$ cat src/rtl/debounce.sv
// debounce: multi-channel switch/key debouncer.
//   Each channel synchronizes its raw input through a SYNC_STAGES-deep flop chain, then accepts
//   a new level only after it has been sampled unchanged for STABLE_CYCLES consecutive cycles.
//   All state updates happen on the falling edge of i_Clk.
// Ports:
//   i_Clk     - clock (falling-edge active)
//   i_Rst     - asynchronous active-low reset
//   i_Data    - raw asynchronous levels, one bit per channel
//   o_Data    - debounced, registered levels
//   o_Changed - one-cycle strobe per channel when the matching o_Data bit toggles
module debounce #(
  parameter int WIDTH         = 8,
  parameter int STABLE_CYCLES = 1000,
  parameter int SYNC_STAGES   = 2
) (
  input  logic             i_Clk,
  input  logic             i_Rst,
  input  logic [WIDTH-1:0] i_Data,
  output logic [WIDTH-1:0] o_Data,
  output logic [WIDTH-1:0] o_Changed
);

  if (WIDTH < 1) begin : g_bad_width
    $error("debounce: WIDTH must be >= 1");
  end
  if (STABLE_CYCLES < 1) begin : g_bad_stable
    $error("debounce: STABLE_CYCLES must be >= 1");
  end
  if (SYNC_STAGES < 2) begin : g_bad_sync
    $error("debounce: SYNC_STAGES must be >= 2");
  end

  // Guarded so an illegal STABLE_CYCLES still elaborates far enough to report the error above.
  localparam int CntW = (STABLE_CYCLES < 1) ? 1 : $clog2(STABLE_CYCLES + 1);
  localparam logic [CntW-1:0] CntMax = CntW'(STABLE_CYCLES - 1);

  localparam logic [0:0] StIdle    = 1'b0;
  localparam logic [0:0] StPending = 1'b1;

  logic [WIDTH-1:0] r_sync [SYNC_STAGES];
  logic [WIDTH-1:0] w_sample;

  logic [WIDTH-1:0] r_state, w_state_d;
  logic [WIDTH-1:0] r_data, w_data_d;
  logic [WIDTH-1:0] r_changed, w_changed_d;
  logic [CntW-1:0]  r_cnt [WIDTH];
  logic [CntW-1:0]  w_cnt_d [WIDTH];

  always_ff @(negedge i_Clk or negedge i_Rst) begin
    if (!i_Rst) begin
      for (int k = 0; k < SYNC_STAGES; k++) begin
        r_sync[k] <= '0;
      end
    end else begin
      r_sync[0] <= i_Data;
      for (int k = 1; k < SYNC_STAGES; k++) begin
        r_sync[k] <= r_sync[k-1];
      end
    end
  end

  assign w_sample = r_sync[SYNC_STAGES-1];

  always_comb begin
    w_state_d   = r_state;
    w_data_d    = r_data;
    w_changed_d = '0;
    for (int c = 0; c < WIDTH; c++) begin
      w_cnt_d[c] = r_cnt[c];
      unique case (r_state[c])
        StIdle: begin
          if (w_sample[c] != r_data[c]) begin
            // A one-cycle stability window accepts on the very first differing sample.
            if (CntMax == '0) begin
              w_data_d[c]    = w_sample[c];
              w_changed_d[c] = 1'b1;
              w_cnt_d[c]     = '0;
            end else begin
              w_state_d[c] = StPending;
              w_cnt_d[c]   = CntW'(1);
            end
          end else begin
            w_cnt_d[c] = '0;
          end
        end
        StPending: begin
          if (w_sample[c] == r_data[c]) begin
            // Bounce back to the accepted level: drop the partial count.
            w_state_d[c] = StIdle;
            w_cnt_d[c]   = '0;
          end else if (r_cnt[c] == CntMax) begin
            w_data_d[c]    = w_sample[c];
            w_changed_d[c] = 1'b1;
            w_cnt_d[c]     = '0;
            w_state_d[c]   = StIdle;
          end else begin
            w_cnt_d[c] = r_cnt[c] + CntW'(1);
          end
        end
        default: begin
          w_state_d[c] = StIdle;
          w_cnt_d[c]   = '0;
        end
      endcase
    end
  end

  always_ff @(negedge i_Clk or negedge i_Rst) begin
    if (!i_Rst) begin
      r_state   <= {WIDTH{StIdle}};
      r_data    <= '0;
      r_changed <= '0;
      for (int c = 0; c < WIDTH; c++) begin
        r_cnt[c] <= '0;
      end
    end else begin
      r_state   <= w_state_d;
      r_data    <= w_data_d;
      r_changed <= w_changed_d;
      for (int c = 0; c < WIDTH; c++) begin
        r_cnt[c] <= w_cnt_d[c];
      end
    end
  end

  assign o_Data    = r_data;
  assign o_Changed = r_changed;

endmodule

$ cat config.mk
export PLATFORM = ihp-sg13g2
export DESIGN_NAME = debounce
export DESIGN_NICKNAME = d
export VERILOG_FILES = /design/src/rtl/debounce.sv
export SDC_FILE = /design/constraint.sdc
export NUM_CORES = 1
export LEC_CHECK = 0
export BUFFER_PORTS_ARGS = -buffer_cell sg13g2_buf_1
export CAP_MARGIN = 5
export CORE_ASPECT_RATIO = 1.1
export CORE_UTILIZATION = 55
export CTS_BUF_LIST = sg13g2_buf_8
export DETAILED_ROUTE_END_ITERATION = 10
export PLACE_DENSITY = 0.79
export SLEW_MARGIN = 30
export SYNTH_ARGS = -nofsm -noshare
export SYNTH_HDL_FRONTEND = slang
export SYNTH_SLANG_ARGS = --single-unit
$ cat constraint.sdc
create_clock -name i_Clk -period 1.65 [get_ports i_Clk]
set_input_delay 0.0825 -clock i_Clk [delete_from_list [all_inputs] [get_ports i_Clk]]
set_output_delay 0.0825 -clock i_Clk [all_outputs]
set_load 0.02 [all_outputs]
==> metrics.log, run 1 <==
INFO  metric power.leakage = around 420 nW
INFO  metric place.port_buffers = 25
INFO  metric track_usage = between 8 and 9%
INFO  metric timing.critical_path.slowest_cell_delay = 0.21 ns
INFO  metric critical_path_cell_sequence = buf_1
INFO  metric pins_over_their_fanout_limit = 1
INFO  metric post-cts-setup-buffers = 0
INFO  metric drc_errors = 0
INFO  metric cts_buffer_depth = 3
INFO  metric postSynthRegisterBits = 120
INFO  metric wl_metal3 = between 5000 and 6000 um
INFO  metric synth.largest_area_cell = dfrbpq_1
INFO  metric power.total = about 8.0 mW
INFO  metric worst_ir_drop_vdd = 7560 uV
INFO  metric initial_util = 56.2%
INFO  metric drtPass1Iterations = 4
INFO  metric timing.critical_path.from_type = flip-flop
INFO  metric maxUsedRoutingLayer = Metal4
INFO  metric crit_path_top_delay_cell = dfrbpq_1
INFO  metric synthDistinctLibCells = 27
INFO  metric first_global_vias = about 4100
INFO  metric synthCells = between 400 and 500
INFO  metric grt_pass1_wl = about 27000 um
INFO  metric violations = max-fanout violations
INFO  metric pin_count_of_the_biggest_net_entering_global_routing = 17
INFO  metric post_synth_instance_area = ~9600 sq um
INFO  metric number_of_tap_cells_added_at_floorplan = 0
INFO  metric synth.most_common_cell = dfrbpq_1
INFO  metric antenna_found_initial = 0
INFO  metric seq_area_frac_synth = 61.2%
INFO  metric power.density_cell_area = ~680 nW/um^2
INFO  metric tritoncts = built
INFO  metric wl_metal4 = 648 um
INFO  metric cp_delay_by_family_top = flip-flops
INFO  metric outcome = complete, but fails checks
INFO  metric finalWirelength = between 15000 and 20000 um
INFO  metric hold_viol = 0
INFO  metric crit_arrival = approximately 1.5 ns
INFO  metric whs_path_depth = 0
INFO  metric report.final.setup_viol = 0
INFO  metric number_of_top_level_pins = 26
INFO  metric wl_per_cell = 22.8 um
INFO  metric num_antenna_cells = 0
INFO  metric wl_metal2 = about 9700 um
INFO  metric routed_via_density = around 5.7
INFO  metric crit_path_end_kind = output pin
INFO  metric floorplan.die_area = 28000 sq um
INFO  metric worstRegToRegCells = 4
INFO  metric h-tree-depth = 5
INFO  metric worst_pin_slew = ~0.38 ns
INFO  metric die_w = between 150 and 200 um
INFO  metric vertical_extent_of_the_die = around 170 um
INFO  metric ys_top_cells_by_count = 120 x dfrbpq_1, 77 x nor2_1, 40 x xnor2_1, 38 x xor2_1, 33 x nand2_1
INFO  metric dpl.hpwl = approximately 9400 um
INFO  metric grt_setup_unrepaired = no
INFO  metric numClockSinks = 120
INFO  metric clk-insertion-delay-late = around 0.33 ns
INFO  metric antenna_violating_nets_left = 0
INFO  metric cap_violations = 0
INFO  metric synth_top_flop_cell = dfrbpq_1
INFO  metric rows = 36
INFO  metric hold_class = flip-flop to flip-flop
INFO  metric crit_path_max_fanout = 3
INFO  metric dr.first_iter.drc_count = 201
INFO  metric clock_skew = between 0.015 and 0.02 ns
INFO  metric post-synth-top-area-fraction = between 60% and 70%
INFO  metric syn_to_final_growth = 22.4%
INFO  metric setup.worst_path.class = flip-flop to output pin
INFO  metric core_area = roughly 17000 sq um
INFO  metric fin_nets = between 600 and 700
INFO  metric timing.max_slew.rel_slack = a little over four fifths
INFO  metric hold_ws = ~0.19 ns
INFO  metric leftover_overflow_at_the_end_of_global_routing = 0
INFO  metric timing.critical_path.depth = 1
INFO  metric timing.critical_path.required = about 1.6 ns
INFO  metric yosys_warnings = 1
INFO  metric drive_above_1_share = 11.6%
INFO  metric post_synth_main_area_contributors = dfrbpq_1 61%, xnor2_1 6.0%, nor2_1 5.8%
INFO  metric route.vias.total = between 3000 and 4000
INFO  metric clock_tree.root_cell = buf_8
INFO  metric drv_slew = 0
INFO  metric numCtsBuffers = 49
INFO  metric layout.filler_cells = 719
INFO  metric globalplace.congestion = around 0.47
INFO  metric worst_setup_hold_path_clk_slew = ~0.03 ns
INFO  metric synth_area_per_cell = between 15 and 20 sq um
INFO  metric synthesis.nets = about 500
INFO  metric cp_num_buf_inv = 1
==> sequential cells by signal, summed over array words and instances, names as in the netlist <==
signal and flops:
r_cnt 80, r_sync 8, w_sample 8, o_Data 8, o_Changed 8, r_state 8
==> metrics by stage <==
| step | setup WS, ns | instance area, sq um | instances | util (%) | TNS, ns |
|---|---|---|---|---|---|
| 2_1_floorplan | 0.515 | 9610 | 486 | - | 0 |
| 3_3_place_gp | 0.132 | 9900 | 515 | 57.9 | 0 |
| 3_5_place_dp | -0.0351 | 9910 | 516 | 57.9 | -0.278 |
| 4_1_cts | 0.0340 | 11800 | 692 | 68.7 | 0 |
| 5_1_grt | 0.00943 | 11800 | 692 | 68.7 | 0 |
| 6_report | 0.0639 | 11800 | 692 | 68.7 | 0 |
==> power by group <==
part,internal [mW],switching [mW]
registers,3.98,0.0317
clock network,2.41,1.49
logic,0.0541,0.0779
==> area by class of cell <==
cell class	instances	area, sq um	share of cell area [%]
clock inverter	128	697	5.93
inverter	16	87.1	0.741
multi-input combinational	328	3410	29.0
timing repair buffer	51	530	4.51
clock buffer	49	1160	9.83
sequential	120	5880	50.0
==> cell usage in the layout (no fill, tap or decap) <==
| cell | n |
|---|---|
| inv_1 | 144 |
| dfrbpq_1 | 120 |
| nor2_1 | 77 |
| buf_8 | 56 |
| xnor2_1 | 40 |
| xor2_1 | 38 |
| nand2_1 | 33 |
| buf_1 | 31 |
| nand3_1 | 18 |
| a21oi_1 | 18 |
| nand4_1 | 17 |
| nor3_1 | 14 |
| nand2b_1 | 11 |
| nor4_1 | 11 |
| nor2b_1 | 9 |
| buf_2 | 9 |
| mux2_1 | 8 |
| or2_1 | 8 |
| and2_1 | 7 |
| nor2_2 | 5 |
| nor4_2 | 4 |
| buf_4 | 4 |
| and4_1 | 3 |
| o21ai_1 | 3 |
| and3_1 | 2 |
| nand2_2 | 1 |
| or2_2 | 1 |
==> worst paths after layout <==
kind,start,end,slack [ns]
worst max-delay path,o_Data[2],o_Data[2],0.06
worst min-delay path,r_sync[14],w_sample[6],0.19
worst max register to register,r_cnt[30],r_cnt[37],0.32
worst min register to register,r_sync[14],w_sample[6],0.19
max in group asynchronous,i_Rst,r_cnt[77],0.29
min in group asynchronous,i_Rst,r_cnt[40],0.92
==> routing by layer <==
layer   global-route usage (%)  up-vias
Metal1                       -     2103
Metal2                    23.5     1745
Metal3                    9.92      112
Metal4                   0.399        0
Metal5                       0        -
==> what timing repair did <==
item | 4_1_cts | 5_1_grt
hold buffers | 0 | 0
resized for setup | 0 | 1
endpoints found under the setup margin | 0 | 1
==> cells by family (layout without fill, tap and decap cells) <==
group / count (synthesis) / in the layout / synth area share [%]
compound gates: 21 / 21 / 1.98
buf+inv: 38 / 244 / 3.34
simple gates: 221 / 221 / 20.2
flops: 120 / 120 / 61.2
mux: 8 / 8 / 1.51
xor+xnor: 78 / 78 / 11.8
Note: power is estimated with default switching activity, not from simulation.
==> run 2, diff against run 1 <==
--- a/config.mk
+++ b/config.mk
@@ -5,6 +5,7 @@
 export SDC_FILE = /design/constraint.sdc
 export NUM_CORES = 1
 export LEC_CHECK = 0
+export ABC_AREA = 1
 export BUFFER_PORTS_ARGS = -buffer_cell sg13g2_buf_1
 export CAP_MARGIN = 5
 export CORE_ASPECT_RATIO = 1.1
==> metrics.log, run 2 <==
INFO  metric outcome = complete, but fails checks (unchanged)
INFO  metric violations = max-fanout violations (unchanged)
INFO  metric initial_util = 57.0% (was 56.2%)
INFO  metric dr.first_iter.drc_count = 216 (was 201)
INFO  metric place.port_buffers = 25 (unchanged)
INFO  metric commonest_cells_after_routing_fill_and_taps_aside = 220 x inv_1, 120 x dfrbpq_1, 99 x nor2_1, 59 x nor3_1, 55 x nand2_1 (was 144 x inv_1, 120 x dfrbpq_1, 77 x nor2_1, 56 x buf_8, 40 x xnor2_1)
INFO  metric reg2reg_slack = 0.50 ns (was 0.32 ns)
INFO  metric postSynthRegisterBits = 120 (unchanged)
INFO  metric crit_path_max_fanout = 3 (unchanged)
INFO  metric finalWirelength = 15800 um (about the same)
INFO  metric post_synth_instance_area = 9340 sq um (was 9610 sq um)
INFO  metric post_synth_main_area_contributors = dfrbpq_1 63%, nor2_1 7.7%, nor3_1 5.7% (was dfrbpq_1 61%, xnor2_1 6.0%, nor2_1 5.8%)
INFO  metric synth.most_common_cell = dfrbpq_1 (unchanged)
INFO  metric crit_path_top_delay_cell = dfrbpq_1 (unchanged)
INFO  metric layoutNonFillerInstCount = 776 (was 692)
INFO  metric worstRegToRegCells = 7 (was 4)
INFO  metric critical_path_cell_sequence = buf_1 (unchanged)
INFO  metric combinational_family_with_the_most_area_after_synthesis = simple AND/OR/NAND/NOR gates (unchanged)
INFO  metric worst_pin_slew = 0.284 ns (was 0.380 ns)
INFO  metric grt_setup_unrepaired = no (unchanged)
INFO  metric track_usage = 8.22% (was 8.05%)
INFO  metric synth_simple_gate_area_share = 26.8% (was 20.2%)
INFO  metric leftover_overflow_at_the_end_of_global_routing = 0 (unchanged)
INFO  metric h-tree-depth = 5 (unchanged)
INFO  metric antenna_found_initial = 0 (unchanged)
INFO  metric worst_ir_drop_vdd = 9760 uV (was 7560 uV)
INFO  metric num_antenna_cells = 0 (unchanged)
INFO  metric routed_via_density = 5.56 (was 5.72)
INFO  metric setup.worst_path.class = flip-flop to output pin (unchanged)
INFO  metric drtPass1Iterations = 5 (was 4)
INFO  metric number_of_top_level_pins = 26 (unchanged)
INFO  metric pin_count_of_the_biggest_net_entering_global_routing = 17 (unchanged)
INFO  metric rows = 35 (was 36)
INFO  metric core_area = 16400 sq um (was 17100 sq um)
INFO  metric flip_flop_count_of_the_largest_register_after_layout = 80 (unchanged)
INFO  metric numClockSinks = 120 (unchanged)
INFO  metric crit_arrival = 1.50 ns (about the same)
INFO  metric cp_num_buf_inv = 1 (unchanged)
INFO  metric crit_path_end_kind = output pin (unchanged)
INFO  metric whs_path_depth = 0 (unchanged)
INFO  metric drc_errors = 0 (unchanged)
INFO  metric post-synth-top-area-fraction = 62.9% (was 61.2%)
INFO  metric vertical_extent_of_the_die = 172 um (was 174 um)
INFO  metric ys_top_cells_by_count = 120 x dfrbpq_1, 99 x nor2_1, 93 x inv_1, 59 x nor3_1, 55 x nand2_1 (was 120 x dfrbpq_1, 77 x nor2_1, 40 x xnor2_1, 38 x xor2_1, 33 x nand2_1)
INFO  metric timing.critical_path.depth = 1 (unchanged)
INFO  metric power.density_cell_area = 689 nW/um^2 (was 684 nW/um^2)
INFO  metric seq_area_frac_synth = 62.9% (was 61.2%)
INFO  metric instance_count_after_placement_with_tap_cells_included = 600 (was 516)
INFO  metric numCtsBuffers = 49 (unchanged)
INFO  metric drv_slew = 0 (unchanged)
INFO  metric register_ranked_first_by_flip_flop_count = r_cnt (unchanged)
INFO  metric antenna_violating_nets_left = 0 (unchanged)
INFO  metric hold_buffers = 0 (unchanged)
INFO  metric synthCells = 549 (was 486)
INFO  metric cts_resized = 0 (unchanged)
INFO  metric worst_setup_hold_path_clk_slew = 0.04 ns (was 0.03 ns)
INFO  metric cts_buffer_depth = 3 (unchanged)
INFO  metric fin_tns_setup = 0 ns (unchanged)
INFO  metric synth_area_per_cell = 17.0 sq um (was 19.8 sq um)
INFO  metric final_common_cell = inv_1 (unchanged)
INFO  metric synth_top_flop_cell = dfrbpq_1 (unchanged)
INFO  metric report.final.setup_viol = 0 (unchanged)
INFO  metric hold_class = flip-flop to flip-flop (unchanged)
INFO  metric cap_violations = 0 (unchanged)
INFO  metric die_w = 159 um (was 161 um)
INFO  metric yosys_warnings = 1 (unchanged)
INFO  metric timing.critical_path.from_type = flip-flop (unchanged)
INFO  metric floorplan.die_area = 27300 sq um (was 28000 sq um)
INFO  metric globalplace.congestion = 0.473 (was 0.469)
INFO  metric route.vias.total = 4316 (was 3960)
INFO  metric clock_skew = 0.0176 ns (was 0.0153 ns)
INFO  metric clock_tree.root_cell = buf_8 (unchanged)
INFO  metric timing.max_slew.rel_slack = 88.7% (was 84.9%)
INFO  metric wl_per_cell = 20.4 um (was 22.8 um)
INFO  metric clk-insertion-delay-late = 0.33 ns (about the same)
INFO  metric post-cts-setup-buffers = 0 (unchanged)
INFO  metric syn_to_final_growth = 24.6% (was 22.4%)
INFO  metric post_synth_xor_area_fraction = 1.24% (was 11.8%)
INFO  metric power.leakage = 375 nW (was 421 nW)
INFO  metric synthesis.nets = 559 (was 496)
INFO  metric timing.critical_path.slowest_cell_delay = 0.20 ns (was 0.21 ns)
INFO  metric synthDistinctLibCells = 23 (was 27)
INFO  metric synth.largest_area_cell = dfrbpq_1 (unchanged)
INFO  metric cp_delay_by_family_top = flip-flops (unchanged)
INFO  metric number_of_tap_cells_added_at_floorplan = 0 (unchanged)
INFO  metric drive_above_1_share = 13.3% (was 11.6%)
INFO  metric area_fraction_in_compound_gates_after_synthesis = 3.40% (was 1.98%)
INFO  metric first_global_vias = 4299 (was 4073)
INFO  metric pins_over_their_fanout_limit = 1 (unchanged)
INFO  metric hold_viol = 0 (unchanged)
INFO  metric layout.core_utilization = 71.0% (was 68.7%)
INFO  metric tritoncts = built (unchanged)
INFO  metric dpl.hpwl = 9470 um (was 9380 um)
INFO  metric synth.area.mux_share = 0% (was 1.51%)
INFO  metric fin_nets = 780 (was 696)
INFO  metric timing.critical_path.required = 1.57 ns (about the same)
INFO  metric grt_pass1_wl = 26300 um (was 26600 um)
[run 2: cell types whose count changed in the layout (fill, tap and decap cells not counted), moves of 7 or more]
| cell | delta |
|---|---|
| nor4_1 | -10 |
| inv_1 | +76 |
| a21oi_1 | +11 |
| nand2b_1 | -7 |
| nand2_1 | +22 |
| nor3_1 | +45 |
| xor2_1 | -30 |
| mux2_1 | -8 |
| or2_1 | -8 |
| nor2_1 | +22 |
| xnor2_1 | -40 |
| nand2_2 | +13 |
| nand4_1 | -11 |
| nor2b_2 | +8 |
[run 2: logic make-up (layout without fill, tap and decap cells)]
logic type             Yosys count  in the layout
AND/OR/NAND/NOR                290            290
XOR/XNOR                         8              8
AO/OA/AOI/OAI                   35             35
buffers and inverters           96            323
flip-flops                     120            120
[run 2: path summary, 6_finish.rpt]
path                       startpoint          end
max in group asynchronous       i_Rst    r_cnt[10]
hold reg to reg             r_sync[8]  w_sample[0]
hold / removal              r_sync[8]  w_sample[0]
min in group asynchronous       i_Rst   r_sync[12]
setup reg to reg            r_cnt[10]    r_cnt[19]
setup / recovery            o_Data[7]    o_Data[7]
[run 2: worst reg2reg max path, stage delays in order, from the launching register on]
cell and delay, ns:
dfrbpq_1 0.20, nand2_2 0.07, nor2b_2 0.09, nand3_1 0.17
nor3_2 0.19, nand2_1 0.13, nand2b_1 0.07, nor2b_1 0.12
[run 2: cell type report]
| class | count | area [sq um] |
|---|---|---|
| clock inverter | 128 | 697 |
| fill | 700 | 4750 |
| clock buffer | 49 | 1160 |
| inverter | 95 | 523 |
| timing repair buffer | 51 | 452 |
| sequential | 120 | 5880 |
| multi-input combinational | 333 | 2930 |
[run 2: routing by layer]
layer   share of wire (%)  wire, um  global-route usage, %  vias to the layer above
Metal5               0.20        32                      0                        -
Metal4                4.3       678                  0.205                        3
Metal2                 59      9380                   24.0                     1880
Metal3                 36      5750                   10.6                      154
Metal1                  -         -                      -                     2279
[run 2: power by group]
part / switching [mW] / internal, mW
Combinational: 0.0879 / 0.0443
Clock: 1.48 / 2.41
Sequential: 0.0216 / 3.97
Total: 1.59 / 6.43
[run 2: metrics by stage]
| step | area (sq um) | total power [mW] | hold slack [ns] | setup WS (ns) |
|---|---|---|---|---|
| 6_report | 11600 | 8.02 | 0.179 | 0.0712 |
| 4_1_cts | 11600 | 8.03 | 0.181 | 0.0570 |
| 2_1_floorplan | 9340 | 4.38 | 0.184 | 0.515 |
| 3_5_place_dp | 9790 | 4.46 | 0.186 | 0.154 |
| 5_1_grt | 11600 | 8.36 | 0.187 | 0.0280 |
| 3_3_place_gp | 9790 | 4.46 | 0.185 | 0.172 |
